File: src/rtl/rr_arbiter4.sv
// Four-way round-robin arbiter with registered one-hot grant and owner-driven release.
// Optional forced release after TIMEOUT_CYC grant cycles when ARB_TIMEOUT_EN is defined.
module rr_arbiter4 #(
  parameter int TIMEOUT_CYC = 15
) (
  input  logic       clk,
  input  logic       rst_n,
  input  logic [3:0] req,
  input  logic       done,
  output logic [3:0] grant,
  output logic [1:0] grant_idx,
  output logic       grant_valid,
  output logic       timeout
);

  // state | meaning
  // IDLE  | no owner; arbitrate among req starting after last_idx
  // GRANT | grant_idx owns the resource until done, req drop or timeout
  typedef enum logic {IDLE = 1'b0, GRANT = 1'b1} state_t;

  state_t     state, state_nxt;
  logic [1:0] last_idx, last_idx_nxt;
  logic [3:0] grant_nxt;
  logic [1:0] grant_idx_nxt;
  logic       grant_valid_nxt;
  logic [1:0] sel_idx;
  logic       sel_found;
  logic       force_rel;

  if (TIMEOUT_CYC < 2 || TIMEOUT_CYC > 15) begin : g_bad_timeout
    $error("rr_arbiter4: TIMEOUT_CYC must be within 2..15");
  end

  // Rotating search: offsets 1..4 from last_idx, so the previous owner is tried last.
  always_comb begin
    logic [1:0] cand;
    sel_idx   = 2'd0;
    sel_found = 1'b0;
    cand      = 2'd0;
    for (int k = 1; k <= 4; k++) begin
      cand = last_idx + 2'(k);
      if (!sel_found && req[cand]) begin
        sel_found = 1'b1;
        sel_idx   = cand;
      end
    end
  end

  always_comb begin
    state_nxt       = state;
    grant_nxt       = grant;
    grant_idx_nxt   = grant_idx;
    grant_valid_nxt = grant_valid;
    last_idx_nxt    = last_idx;
    case (state)
      IDLE: begin
        if (sel_found) begin
          state_nxt       = GRANT;
          grant_nxt       = 4'b0001 << sel_idx;
          grant_idx_nxt   = sel_idx;
          grant_valid_nxt = 1'b1;
        end
      end
      GRANT: begin
        if (done || !req[grant_idx] || force_rel) begin
          state_nxt       = IDLE;
          grant_nxt       = 4'b0000;
          grant_idx_nxt   = 2'd0;
          grant_valid_nxt = 1'b0;
          last_idx_nxt    = grant_idx;
        end
      end
      default: state_nxt = IDLE;
    endcase
  end

  always_ff @(posedge clk or negedge rst_n) begin
    if (!rst_n) begin
      state       <= IDLE;
      grant       <= 4'b0000;
      grant_idx   <= 2'd0;
      grant_valid <= 1'b0;
      last_idx    <= 2'd3;
    end else begin
      state       <= state_nxt;
      grant       <= grant_nxt;
      grant_idx   <= grant_idx_nxt;
      grant_valid <= grant_valid_nxt;
      last_idx    <= last_idx_nxt;
    end
  end

`ifdef ARB_TIMEOUT_EN
  localparam logic [3:0] LIMIT = 4'(TIMEOUT_CYC - 1);

  logic [3:0] cnt, cnt_nxt;
  logic       timeout_nxt;

  assign force_rel = (state == GRANT) && (cnt == LIMIT);

  // Counter sits at zero in IDLE so it starts from zero on every grant entry.
  always_comb begin
    cnt_nxt     = 4'd0;
    timeout_nxt = 1'b0;
    if (state == GRANT) begin
      cnt_nxt     = cnt + 4'd1;
      timeout_nxt = force_rel && !done && req[grant_idx];
    end
  end

  always_ff @(posedge clk or negedge rst_n) begin
    if (!rst_n) begin
      cnt     <= 4'd0;
      timeout <= 1'b0;
    end else begin
      cnt     <= cnt_nxt;
      timeout <= timeout_nxt;
    end
  end
`else
  assign force_rel = 1'b0;
  assign timeout   = 1'b0;
`endif

endmodule

File: config.mk
export PLATFORM = ihp-sg13g2
export DESIGN_NAME = rr_arbiter4
export DESIGN_NICKNAME = d
export VERILOG_FILES = /design/src/rtl/rr_arbiter4.sv
export SDC_FILE = /design/constraint.sdc
export NUM_CORES = 1
export LEC_CHECK = 0
export ABC_AREA = 0
export BUFFER_PORTS_ARGS = -buffer_cell sg13g2_buf_4
export CORE_AREA = 18 18 81 84
export CTS_CLUSTER_DIAMETER = 200
export DETAILED_ROUTE_END_ITERATION = 10
export DIE_AREA = 0 0 99 102
export PLACE_DENSITY = 0.42
export SETUP_SLACK_MARGIN = 0.15
export SLEW_MARGIN = 20
export SYNTH_ARGS = -nofsm -noshare
export SYNTH_HDL_FRONTEND = slang
export SYNTH_SLANG_ARGS = --single-unit
File: constraint.sdc
create_clock -name clk -period 1.14 [get_ports clk]
set_input_delay 0.114 -clock clk [delete_from_list [all_inputs] [get_ports clk]]
set_output_delay 0.114 -clock clk [all_outputs]
set_load 0.01 [all_outputs]
# Word level (Yosys, flattened, before mapping)

Index checks and enable logic that the tools add are counted.

Register bits after elaboration: 10
Input bits: 7
Output and inout port bits: 8
Word-level logic and storage cells: 57

$add $sub $neg: 3
$lt $le $gt $ge: 5
Eq/ne operators: 2
Shift operators: 1
Muxes and demuxes: 30
Bitwise gates (word level): 1
Reductions and logical operators: 10

Operators by type and width:

| cell                                                                  | count |
|---|---|
| 2-bit by 3-bit < comparator with 1-bit output (second input constant) | 5 |
| 1-bit 2-to-1 mux                                                      | 13 |
| 2-bit 2-to-1 mux                                                      | 6 |
| 1-bit binary-select mux with 2-bit select                             | 5 |
| 4-bit 2-to-1 mux                                                      | 2 |
| 4-bit one-hot mux with 2 select lines                                 | 1 |
| 2-bit adder (second input constant)                                   | 2 |
| 1-bit zero test                                                       | 4 |
| 1-bit one-hot mux with 2 select lines                                 | 2 |
| 2-bit one-hot mux with 2 select lines                                 | 1 |
| 2-bit AND reduction                                                   | 2 |
| 1-bit by 2-bit << shifter with 4-bit output (first input constant)    | 1 |
| 1-bit logical AND                                                     | 3 |
| 2-bit by 1-bit adder with 2-bit output (second input constant)        | 1 |
| 2-bit by 1-bit != test with 1-bit output (second input constant)      | 1 |
| 2-bit != test (second input constant)                                 | 1 |
| 1-bit logical OR                                                      | 1 |
| 1-bit inverter                                                        | 1 |

# Depth between registers and ports, before layout

Gate-level depths: netlist (run 1).

Depth in word-level cells: 16
Gate-level depth with buffers: 5
Mapped depth without buffers: 4

# Worst setup path after synthesis (run 1)

OpenSTA, ideal clock, no wires.

Kind: register to register
Start point: register grant_idx[0]
End point: register grant[3]
Data arrival time: 0.876 ns
Setup slack: 0.145 ns
Cell stages (with the launch flop): 6
Path buffers: 1
Period minus slack after synthesis: 0.995 ns
Cell sequence: dfrbpq_1 -> mux2_2 -> a221oi_1 -> buf_2 -> nor3_1 -> a21o_1

Cells in the longest elaborated chain, start to end: 6

RTL lines:

| what                                               | RTL line | text |
|---|---|---|
| from (decl)                                        | 11       | `output logic [1:0] grant_idx,` |
| from (signal assigned)                             | 87       | `grant_idx <= grant_idx_nxt;` |
| 1-bit binary-select mux with 2-bit select          | 65       | `if (done \|\| !req[grant_idx] \|\| force_rel) begin` |
| 1-bit 2-to-1 mux (not written as such)             | 65       |  |
| 1-bit zero test                                    | 65       |  |
| 1-bit logical OR                                   | 65       |  |
| 2-bit by 1-bit != test with 1-bit output (no line) | --       |  |
| 2-bit AND reduction (no line)                      | --       |  |
| to (signal assigned)                               | 86       | `grant <= grant_nxt;` |
| to (decl)                                          | 10       | `output logic [3:0] grant,` |

Every way passes these cells. The select of a mux whose other input is x is not followed.
A chain may end at the register's enable or synchronous reset.

# Final worst setup path (run 1)

Start point: register grant_idx[0]
End point: register grant[1]

The elaborated chain is that of the path after synthesis.

==> impl_results.md, run 1 <==
* First-pass GRT wire length at 3300 µm
* Synthesized flop and latch total at 10
* DRT Metal2 WL at 1060 µm
* Endpoints failing setup at 0
* N_taps at 0
* Routed length on Metal4 at 53 µm
* Min Tclk post-route at 0.950 ns
* Fin. Hold Viols at 0
* Core Region at 4010 µm²
* Slowest stage cell, crit path: dfrbpq_2
* Largest net degree at the start of global routing at 8
* Clock power frac at 0.087
* Combinational share of power at 0.408
* Multi-input logic area at 490 µm²
* Initial DRC Count at 62
* Final WS setup at 0.190 ns
* CTS buffer count at 3
* Power per cell area at 1140 nW/µm²
* Yosys cell types at 23
* Final Wtd Congestion at 0.455
* Slowest stage delay, CP at 0.21 ns
* Initial core utilization at 0.257
* Drt via density at 5.97
* Slew @ Worst Pin at 0.180 ns
* Register area at 494 µm²
* Core Rows at 17
* Sw Pwr at 0.000419 W
* Post-route ant nets at 0
* DRT Pass-1 Iters at 4
* Max Freq at 1050 MHz
* Synth Instances at 65
* Clock tree from TritonCTS: built
* Flop pwr share at 0.504
* Top cell type's share of synthesized area at 0.476
* Sink Count at 10
* Fin. max-slew vios at 0
* Nets at 97
* CP required at 1.19 ns
* Crit-path max FO at 6
* DR WL/cell at 22.7 µm
* Post-Route Setup TNS at 0 ns
* RSZ-0062 raised after global routing: true
* Slew headroom at 0.928
* CTS root buf: buf_2
* Clock latency at the later pin of the worst-skew pair at 0.16 ns
* Critical Path Source Type: flip-flop
* Depth of the CTS H-tree at 1
* HP Class: in -> async
* Crit path kind: reg -> reg
* Die width at 99 µm
* Cell internal pwr at 0.00110 W
* Total power draw at 0.00152 W
* Worst slack, placed at 0.143 ns
* Sequential area share after synthesis at 0.476
* Die area at 10100 µm²
* Clk_skew at 0.00659 ns
* Share of layout cells above drive strength 1 at 0.292
* Clock Path Buffers at 2
* Number of global-route vias before repair at 542
* CP arrival at 1.00 ns
* Syn_nets at 72
* Run status: completed
* DRC at 0
* Avg Cell Area, Syn at 15.8 µm²
* DIE HEIGHT at 102 µm
* Top cell type by total area after synthesis: dfrbpq_1
* Vias at 531
* Tcrit/Tclk final at 0.833
* Metal3 routed WL at 906 µm
* Overall routed net length at 2020 µm
* Clock-pin transition on the worst setup and hold timing paths at 0.06 ns
* P&R area growth vs syn at 29.6%
* Io pins at 15
* Tot GR Track Use at 0.0305
* Max-fanout violation count at 0
* Cell area after synthesis at 1030 µm²
* DP HPWL at 1570 µm
* Initial antenna violation count at 0
* LEAKAGE at 175 nW
* Crit-path cells: mux2_2 > a221oi_1 > buf_2 > nor3_2 > a21o_1
* MaxCap Viol Count at 0
* Max rail drop VDD at 5790 µV
* Ant. Diodes at 0
* Port bufs at 13
* Number of fill cells in the layout at 272
* Setup crit end kind: flip-flop
* Ys Warns at 1
* Net Sw Frac at 0.277
* Overflow after GRT at 0
* Top cells by area, synth: dfrbpq_1 48%, o21ai_1 6.2%, a21o_1 4.9%, a21oi_1 4.4%, nand3b_1 3.7%
==> final timing paths <==
kind	from	end	slack, ns	depth (start not counted)
worst min-delay path	rst_n	grant[2]	0.14	1
worst max-delay path	grant_idx[0]	grant[1]	0.19	5
min in group clk	done	state	0.22	4
max in group asynchronous	rst_n	last_idx[0]	0.75	2
worst max register to register	grant_idx[0]	grant[1]	0.19	5
worst min register to register	grant_valid	grant_valid	0.31	2
==> state kept, by name, summed over array words and instances (netlist names) <==
register     cells
last_idx         2
state            1
grant_idx        2
grant            4
grant_valid      1
==> timing repair <==
item / in CTS / in global routing
pin swaps: 0 / 3
cloned: 0 / 0
gates resized for setup: 1 / 4
setup buffers: 0 / 5
hold buffers: 0 / 0
endpoints found under the setup margin: 3 / 7
==> logic make-up after synthesis <==
logic type	Yosys count	share of synthesized area
AOI/OAI and AO/OA	19	0.190
buffers and inverters	8	0.0476
DFF	10	0.476
muxes	3	0.0547
other	1	0.00706
and+or+nand+nor	24	0.224
==> layer usage <==
metal	up-vias	GRT usage	share of wire
Metal1	280	-	-
Metal5	-	0	0
Metal2	242	0.0729	0.53
Metal4	0	0	0.026
Metal3	9	0.0509	0.45
==> final cells by class <==
class	instances	share of cell area
Tie cell	1	0.00544
Inverter	6	0.0245
Multi-Input combinational cell	46	0.367
Sequential cell	10	0.370
Clock buffer	4	0.0259
Timing Repair Buffer	22	0.207
==> cells in the mapped netlist <==
master and number:
nand3b_1 3, nor2_1 4, buf_2 1, a21o_1 4, a22oi_1 2, mux2_2 1
nand2_1 2, a21oi_1 5, and2_2 1, dfrbpq_1 10, inv_1 6, nand2b_1 2
nor3_1 4, and3_1 1, mux2_1 2, o21ai_1 7, nor2b_1 3, buf_1 1
nand3_1 2, a221oi_1 1, tielo 1, nand2_2 1, or4_1 1
==> stage by stage <==
| step | util | hold slack [ns] | std cells | area [µm²] |
|---|---|---|---|---|
| final | 0.333 | 0.140 | 89 | 1330 |
| after global routing | 0.333 | 0.120 | 89 | 1330 |
| after CTS | 0.316 | 0.135 | 84 | 1270 |
| after floorplan | - | 0.211 | 65 | 1030 |
| after global placement | 0.307 | 0.298 | 80 | 1230 |
| after detailed placement | 0.307 | 0.296 | 80 | 1230 |
==> cell usage in the layout, fill, tap and decap left out <==
master / count
nand2_1: 2
o21ai_1: 7
a221oi_1: 1
nor2b_1: 3
or4_1: 1
nor3_2: 1
and2_2: 1
a21o_1: 4
nand3_1: 2
and3_1: 1
nand2_2: 1
tielo: 1
a21oi_1: 5
nand3b_1: 3
dfrbpq_1: 8
nor3_1: 3
dfrbpq_2: 2
mux2_2: 1
buf_2: 6
nor2_1: 4
inv_1: 6
buf_4: 13
buf_8: 1
a22oi_1: 2
mux2_1: 2
nand2b_1: 2
buf_1: 6
==> worst max-delay path: cells and delay by family (launching register included) <==
family	cells	cell delay, ns
AO/OA/AOI/OAI	2	0.27
flip-flops	1	0.21
multiplexers	1	0.18
buffers and inverters	1	0.15
AND/OR/NAND/NOR	1	0.04
==> power by group through the flow <==
stage	Combinational, W	Clock [W]	Sequential, W
after floorplan	0.000301	0	0.000783
after global placement	0.000563	0	0.000779
after detailed placement	0.000550	0	0.000777
after CTS	0.000554	0.000140	0.000771
after global routing	0.000690	0.000155	0.000784
final	0.000619	0.000132	0.000764
Power figures use the tool's default switching activity.
==> inputs of run 2 (changes only) <==
--- a/config.mk
+++ b/config.mk
@@ -5,13 +5,13 @@
 export SDC_FILE = /design/constraint.sdc
 export NUM_CORES = 1
 export LEC_CHECK = 0
-export ABC_AREA = 0
+export ABC_AREA = 1
 export BUFFER_PORTS_ARGS = -buffer_cell sg13g2_buf_4
 export CORE_AREA = 18 18 81 84
 export CTS_CLUSTER_DIAMETER = 200
 export DETAILED_ROUTE_END_ITERATION = 10
 export DIE_AREA = 0 0 99 102
-export PLACE_DENSITY = 0.42
+export PLACE_DENSITY = 0.48
 export SETUP_SLACK_MARGIN = 0.15
 export SLEW_MARGIN = 20
 export SYNTH_ARGS = -nofsm -noshare
==> constraint.sdc (replaced) <==
create_clock -name clk -period 0.9 [get_ports clk]
set_input_delay 0.09 -clock clk [delete_from_list [all_inputs] [get_ports clk]]
set_output_delay 0.09 -clock clk [all_outputs]
set_load 0.01 [all_outputs]
==> run 2 against run 1 <==
Worst setup slack worse by 0.36 ns. Highest routed layer unchanged. Critical path type unchanged. Synthesized area is 23% higher. Critical endpoint is now grant_idx[1]. Maximum frequency is 11% lower. Sequential power is 34% higher. The run now ends with setup timing unresolved. Sequential cell count stayed put. Core utilization is 11 points higher. Combinational power grew to 2.7 times the previous value.
==> impl_results.md, run 2 <==
* Fin. Hold Viols at 0 (unchanged)
* Most frequent cells after synthesis: 35 x nand2_1, 10 x dfrbpq_1, 10 x inv_1 (was 10 x dfrbpq_1, 7 x o21ai_1, 6 x inv_1)
* Share of layout cells above drive strength 1 at 0.393 (was 0.292)
* Clock Path Buffers at 2 (unchanged)
* Clock tree from TritonCTS: built (unchanged)
* Endpoints failing setup at 8 (was 0)
* R2R setup slack at -0.17 ns (was 0.19 ns)
* Most common cell after layout, fill and taps aside: buf_1 (was buf_4)
* Final Wtd Congestion at 0.450 (was 0.455)
* Top cell type by total area after synthesis: dfrbpq_1 (unchanged)
* Core Rows at 17 (unchanged)
* Total power draw at 0.00285 W (was 0.00152 W)
* Tcrit/Tclk final at 1.19 (was 0.833)
* Overflow after GRT at 0 (unchanged)
* Cell area after synthesis at 1260 µm² (was 1030 µm²)
* Die width at 99 µm (unchanged)
* DP HPWL at 2010 µm (was 1570 µm)
* Combinational share of power at 0.581 (was 0.408)
* Post-route ant nets at 0 (unchanged)
* Dpl cell area at 1620 µm² (was 1230 µm²)
* MaxCap Viol Count at 0 (unchanged)
* XOR/XNOR share of the synthesized area at 0.0230 (was 0)
* Overall routed net length at 2450 µm (was 2020 µm)
* Sequential area share after synthesis at 0.388 (was 0.476)
* Initial antenna violation count at 0 (unchanged)
* Reg-to-Reg Start: last_idx[0] (was grant_idx[0])
* Initial DRC Count at 29 (was 62)
* Depth of the CTS H-tree at 1 (unchanged)
* Cell internal pwr at 0.00175 W (was 0.00110 W)
* DRT Pass-1 Iters at 2 (was 4)
* CTS buffer count at 3 (unchanged)
* Number of global-route vias before repair at 719 (was 542)
* Slew headroom at 0.939 (was 0.928)
* Die area at 10100 µm² (unchanged)
* Post-Route Setup TNS at -1.14 ns (was 0 ns)
* Critical Path Source Type: flip-flop (unchanged)
* Utilization after layout at 0.445 (was 0.333)
* Sw Pwr at 0.00110 W (was 0.000419 W)
* Clock latency at the later pin of the worst-skew pair at 0.16 ns (about the same)
* Initial core utilization at 0.315 (was 0.257)
* Final instance area at 1780 µm² (was 1330 µm²)
* Min Tclk post-route at 1.07 ns (was 0.950 ns)
* DIE HEIGHT at 102 µm (unchanged)
* Port bufs at 13 (unchanged)
* DRC at 0 (unchanged)
* Io pins at 15 (unchanged)
* Complex-gate fraction of the synthesized area at 0.0862 (was 0.190)
* Crit-path max FO at 7 (was 6)
* Top cell type's share of synthesized area at 0.388 (was 0.476)
* Violations in the final reports: setup timing
* Power per cell area at 1600 nW/µm² (was 1140 nW/µm²)
* WHS at 0.127 ns (was 0.140 ns)
* Syn_nets at 106 (was 72)
* LEAKAGE at 146 nW (was 175 nW)
* Clock power frac at 0.060 (was 0.087)
* Final WS setup at -0.168 ns (was 0.190 ns)
* DR WL/cell at 16.9 µm (was 22.7 µm)
* Synthesized flop and latch total at 10 (unchanged)
* First-pass GRT wire length at 4060 µm (was 3300 µm)
* Ant. Diodes at 0 (unchanged)
* Yosys cell types at 20 (was 23)
* Top cells by area, synth: dfrbpq_1 39%, nand2_1 20%, o21ai_1 6.5%, nand2_2 5.2%, inv_1 4.3% (was dfrbpq_1 48%, o21ai_1 6.2%, a21o_1 4.9%, a21oi_1 4.4%, nand3b_1 3.7%)
* Core Region at 4010 µm² (unchanged)
* Most frequent cells in the layout: 28 x buf_1, 21 x nand2_2, 20 x nand2_1 (was 13 x buf_4, 8 x dfrbpq_1, 7 x o21ai_1)
* Post-synthesis mux area share at 0 (was 0.0547)
* Tot GR Track Use at 0.0358 (was 0.0305)
* Top-count cell post-synth: nand2_1 (was dfrbpq_1)
* Max rail drop VDD at 19800 µV (was 5790 µV)
* Vias at 707 (was 531)
* Drt via density at 4.88 (was 5.97)
* Worst-case reg-to-reg path depth at 9 (was 5)
* Register area at 495 µm² (was 494 µm²)
* Flop pwr share at 0.359 (was 0.504)
* Crit path kind: reg -> reg (unchanged)
* RSZ-0062 raised after global routing: true (unchanged)
* Clk_skew at 0.00362 ns (was 0.00659 ns)
* Multi-input logic area at 711 µm² (was 490 µm²)
* Run status: finished, violations left (was completed)
* Top_reg_cell synth: dfrbpq_1 (unchanged)
* Largest net degree at the start of global routing at 8 (unchanged)
* Largest family of logic cells by synthesized area: simple AND/OR/NAND/NOR gates (unchanged)
* HP Class: in -> async (unchanged)
* Avg Cell Area, Syn at 12.8 µm² (was 15.8 µm²)
* Simple-gate area share of the yosys netlist at 0.389 (was 0.224)
* Number of fill cells in the layout at 274 (was 272)
* Fin. max-slew vios at 0 (unchanged)
* Slew @ Worst Pin at 0.154 ns (was 0.180 ns)
* Net Sw Frac at 0.386 (was 0.277)
* N_taps at 0 (unchanged)
* Setup crit end kind: flip-flop (unchanged)
* Max-fanout violation count at 0 (unchanged)
* Sink Count at 10 (unchanged)
* Max reg flops at 4 (unchanged)
* FF-to-FF End: grant_idx[1] (was grant[1])
* Ys Warns at 1 (unchanged)
* Clock-pin transition on the worst setup and hold timing paths at 0.06 ns (about the same)
* Biggest regs: grant x4, grant_idx x2, last_idx x2 (unchanged)
* CP required at 0.93 ns (was 1.19 ns)
* Max Freq at 936 MHz (was 1050 MHz)
* Synth Instances at 99 (was 65)
* CP arrival at 1.10 ns (was 1.00 ns)
* Largest Register: grant (unchanged)
* CTS root buf: buf_2 (unchanged)
* P&R area growth vs syn at 41.2% (was 29.6%)
* Nets at 153 (was 97)
## run 2: changes by cell type after synthesis, moves of 3 or more
cell	change
nor2_1	+3
a21o_1	-4
nand2_1	+33
nor2_2	+4
inv_1	+4
nor2b_1	-3
nand2_2	+5
## run 2: cells by family after synthesis
| group | after synthesis |
|---|---|
| simple gates | 60 |
| buf+inv | 14 |
| compound gates | 12 |
| flops | 10 |
| xor+xnor | 2 |
| other cells | 1 |
## run 2: cell type report
| class | instances | share of cell area |
|---|---|---|
| clock buffer | 4 | 0.0193 |
| inverter | 12 | 0.0478 |
| multi-input combinational | 74 | 0.399 |
| sequential | 10 | 0.278 |
| tie | 1 | 0.00407 |
| timing repair buffer | 44 | 0.252 |
## run 2: critical path, cell delays in order (launching register included)
cell      delay, ns
dfrbpq_2       0.27
buf_8          0.11
xor2_1         0.12
nand2_2        0.09
nand2_1        0.05
nand2_1        0.06
nand2_2        0.05
nor2_2         0.05
buf_1          0.07
o21ai_1        0.07
## run 2: repair_timing
action	4_1_cts	5_1_grt
setup buffers	4	0
setup endpoints to repair	10	10
cloned	0	0
hold buffers	0	0
resized for setup	12	13
pin swaps	12	7
## run 2: stage by stage
stage                     setup WS, ns  std cells
after floorplan                 -0.113         99
after global placement          -0.226        137
after detailed placement        -0.217        137
after CTS                       -0.172        145
after global routing            -0.247        145
final                           -0.168        145
## run 2: worst max-delay path by stage
stage,from,endpoint,slack (ns)
2_1_floorplan,last_idx[0],grant_idx[1],-0.11
3_3_place_gp,last_idx[0],grant[2],-0.23
3_5_place_dp,last_idx[0],grant[0],-0.22
4_1_cts,last_idx[0],grant_idx[1],-0.17
5_1_grt,last_idx[0],grant_idx[1],-0.25
6_report,last_idx[0],grant_idx[1],-0.17
## run 2: power groups by stage
stage | clock network [W] | registers, W | logic (W)
floorplan | 0 | 0.00102 | 0.000889
global placement | 0 | 0.00102 | 0.00142
detailed placement | 0 | 0.00103 | 0.00141
CTS | 0.000177 | 0.00102 | 0.00155
global route | 0.000194 | 0.00105 | 0.00186
finish | 0.000171 | 0.00102 | 0.00166
## run 2: routing by layer
metal	wire [µm]	GRT usage
Metal4	5	0
Metal2	1460	0.0926
Metal5	0	0
Metal3	989	0.0543
==> inputs of run 3 (changes only) <==
==> constraint.sdc (replaced) <==
create_clock -name clk -period 1.3 [get_ports clk]
set_input_delay 0.13 -clock clk [delete_from_list [all_inputs] [get_ports clk]]
set_output_delay 0.13 -clock clk [all_outputs]
set_load 0.01 [all_outputs]
==> run 3 against run 2 <==
The flow now finishes without violations. Global-route usage fell by 0.15 points. Highest routed layer unchanged. Sequential share of layout area up 4.0 points. First-iteration DRC count grew 41%. Critical endpoint unchanged.
==> impl_results.md, run 3 (synthesis gave the netlist of run 2 again) <==
* HP Class: in -> async (unchanged)
* Slowest stage delay, CP at 0.24 ns (was 0.27 ns)
* Slew @ Worst Pin at 0.178 ns (was 0.154 ns)
* CP arrival at 1.14 ns (was 1.10 ns)
* Fin. max-slew vios at 0 (unchanged)
* Min Tclk post-route at 1.11 ns (was 1.07 ns)
* N_taps at 0 (unchanged)
* Sink Count at 10 (unchanged)
* Power per cell area at 1120 nW/µm² (was 1600 nW/µm²)
* CP required at 1.33 ns (was 0.93 ns)
* Most frequent cells in the layout: 29 x nand2_1, 13 x buf_4, 12 x nand2_2 (was 28 x buf_1, 21 x nand2_2, 20 x nand2_1)
* Depth of the CTS H-tree at 1 (unchanged)
* Crit-path cells: buf_8 > nand2_1 > nand2_2 > nand2_2 > o21ai_1 > nand2_2 > inv_4 > nand2_1 > o21ai_1 (was buf_8 > xor2_1 > nand2_2 > nand2_1 > nand2_1 > nand2_2 > nor2_2 > buf_1 > o21ai_1)
* FF-to-FF End: grant_idx[1] (unchanged)
* Clock tree from TritonCTS: built (unchanged)
* Clock Path Buffers at 2 (unchanged)
* CTS buffer count at 3 (unchanged)
* DR top layer: Metal4 (unchanged)
* R2R setup slack at 0.19 ns (was -0.17 ns)
* Max-fanout violation count at 0 (unchanged)
* Final Wtd Congestion at 0.449 (was 0.450)
* Crit-path max FO at 6 (was 7)
* Die area at 10100 µm² (unchanged)
* Largest Register: grant (unchanged)
* Initial antenna violation count at 0 (unchanged)
* First-pass GRT wire length at 3900 µm (was 4060 µm)
* DRT Metal2 WL at 1380 µm (was 1460 µm)
* P&R area growth vs syn at 22.7% (was 41.2%)
* Setup crit end kind: flip-flop (unchanged)
* Slowest stage cell, crit path: dfrbpq_2 (unchanged)
* Ant. Diodes at 0 (unchanged)
* Run status: completed (was finished, violations left)
* Die width at 99 µm (unchanged)
* Most used cell along the critical path: nand2_2
* Post-CTS Hold Buffers at 0 (unchanged)
* DR WL/cell at 19.0 µm (was 16.9 µm)
* Final instance area at 1550 µm² (was 1780 µm²)
* LEAKAGE at 161 nW (was 146 nW)
* Routed length on Metal4 at 28 µm (was 5 µm)
* DP HPWL at 1840 µm (was 2010 µm)
* DRC at 0 (unchanged)
* Tot GR Track Use at 0.0343 (was 0.0358)
* Drt via density at 5.25 (was 4.88)
* Vias at 641 (was 707)
* MaxCap Viol Count at 0 (unchanged)
* Reg-to-Reg Start: last_idx[0] (unchanged)
* Initial DRC Count at 41 (was 29)
* Overall routed net length at 2320 µm (was 2450 µm)
* Io pins at 15 (unchanged)
* Crit path depth at 9 (unchanged)
* Number of global-route vias before repair at 670 (was 719)
* Post-route ant nets at 0 (unchanged)
* Crit path kind: reg -> reg (unchanged)
* Post-Route Setup TNS at 0 ns (was -1.14 ns)
* Tcrit/Tclk final at 0.853 (was 1.19)
* Max Freq at 902 MHz (was 936 MHz)
* WHS at 0.164 ns (was 0.127 ns)
* DIE HEIGHT at 102 µm (unchanged)
* Biggest regs: grant x4, grant_idx x2, last_idx x2 (unchanged)
* Worst-case reg-to-reg path depth at 9 (unchanged)
* Most common cell after layout, fill and taps aside: nand2_1 (was buf_1)
* Clock-pin transition on the worst setup and hold timing paths at 0.06 ns (about the same)
* Dpl cell area at 1420 µm² (was 1620 µm²)
* Clock latency at the later pin of the worst-skew pair at 0.16 ns (about the same)
* Clk_skew at 0.00102 ns (was 0.00362 ns)
* CP top delay family: simple AND/OR/NAND/NOR gates (unchanged)
* DRT Pass-1 Iters at 4 (was 2)
* Fin. Hold Viols at 0 (unchanged)
* Utilization after layout at 0.386 (was 0.445)
* Core Rows at 17 (unchanged)
* Max reg flops at 4 (unchanged)
* Overflow after GRT at 0 (unchanged)
* Port bufs at 13 (unchanged)
* Largest net degree at the start of global routing at 8 (unchanged)
* Nets at 131 (was 153)
* Initial core utilization at 0.315 (unchanged)
* Share of layout cells above drive strength 1 at 0.344 (was 0.393)
* Metal3 routed WL at 906 µm (was 989 µm)
* Endpoints failing setup at 0 (was 8)
* Slew headroom at 0.929 (was 0.939)
* CTS root buf: buf_2 (unchanged)
* Critical Path Source Type: flip-flop (unchanged)
* Max rail drop VDD at 5450 µV (was 19800 µV)
* RSZ-0062 raised after global routing: true (unchanged)
* Core Region at 4010 µm² (unchanged)
* Worst path bufs/invs at 2 (unchanged)
[run 3: how the worst max path moves through the flow]
stage	from	endpoint	slack (ns)
finish	last_idx[0]	grant_idx[1]	0.19
floorplan	last_idx[0]	grant_idx[0]	0.27
global route	last_idx[0]	grant[3]	0.08
detailed placement	last_idx[0]	grant[0]	0.02
CTS	last_idx[0]	grant_idx[1]	0.17
global placement	last_idx[0]	grant[2]	0.06
[run 3: routing by layer]
layer / GRT usage / vias to the layer above
Metal1: - / 358
Metal2: 0.0921 / 277
Metal3: 0.0494 / 6
Metal4: 0 / 0
Metal5: 0 / -
[run 3: through the flow]
step / setup slack (ns) / cells / total power (W)
final: 0.191 / 122 / 0.00173
after global routing: 0.0820 / 122 / 0.00189
after global placement: 0.0636 / 113 / 0.00151
after CTS: 0.167 / 118 / 0.00168
after floorplan: 0.267 / 99 / 0.00131
after detailed placement: 0.0244 / 113 / 0.00150
[run 3: final cells by class]
cell class / count / area [µm²]
fillers: 274 / 2460
multi-input cells: 74 / 664
flip-flops and latches: 10 / 492
repair buffers: 22 / 274
inverters: 12 / 85.3
clock buffers: 3 / 27.2
tie cells: 1 / 7.26
[run 3: timing repair]
item / in CTS / in global routing
gates resized for setup: 5 / 7
setup endpoints to repair: 6 / 8
pin swaps: 1 / 10
setup buffers: 2 / 4
[run 3: report_power, final]
| part | switching (W) | internal [W] |
|---|---|---|
| Sequential | 0.0000976 | 0.000614 |
| Combinational | 0.000516 | 0.000395 |
| Clock | 0.0000616 | 0.0000459 |
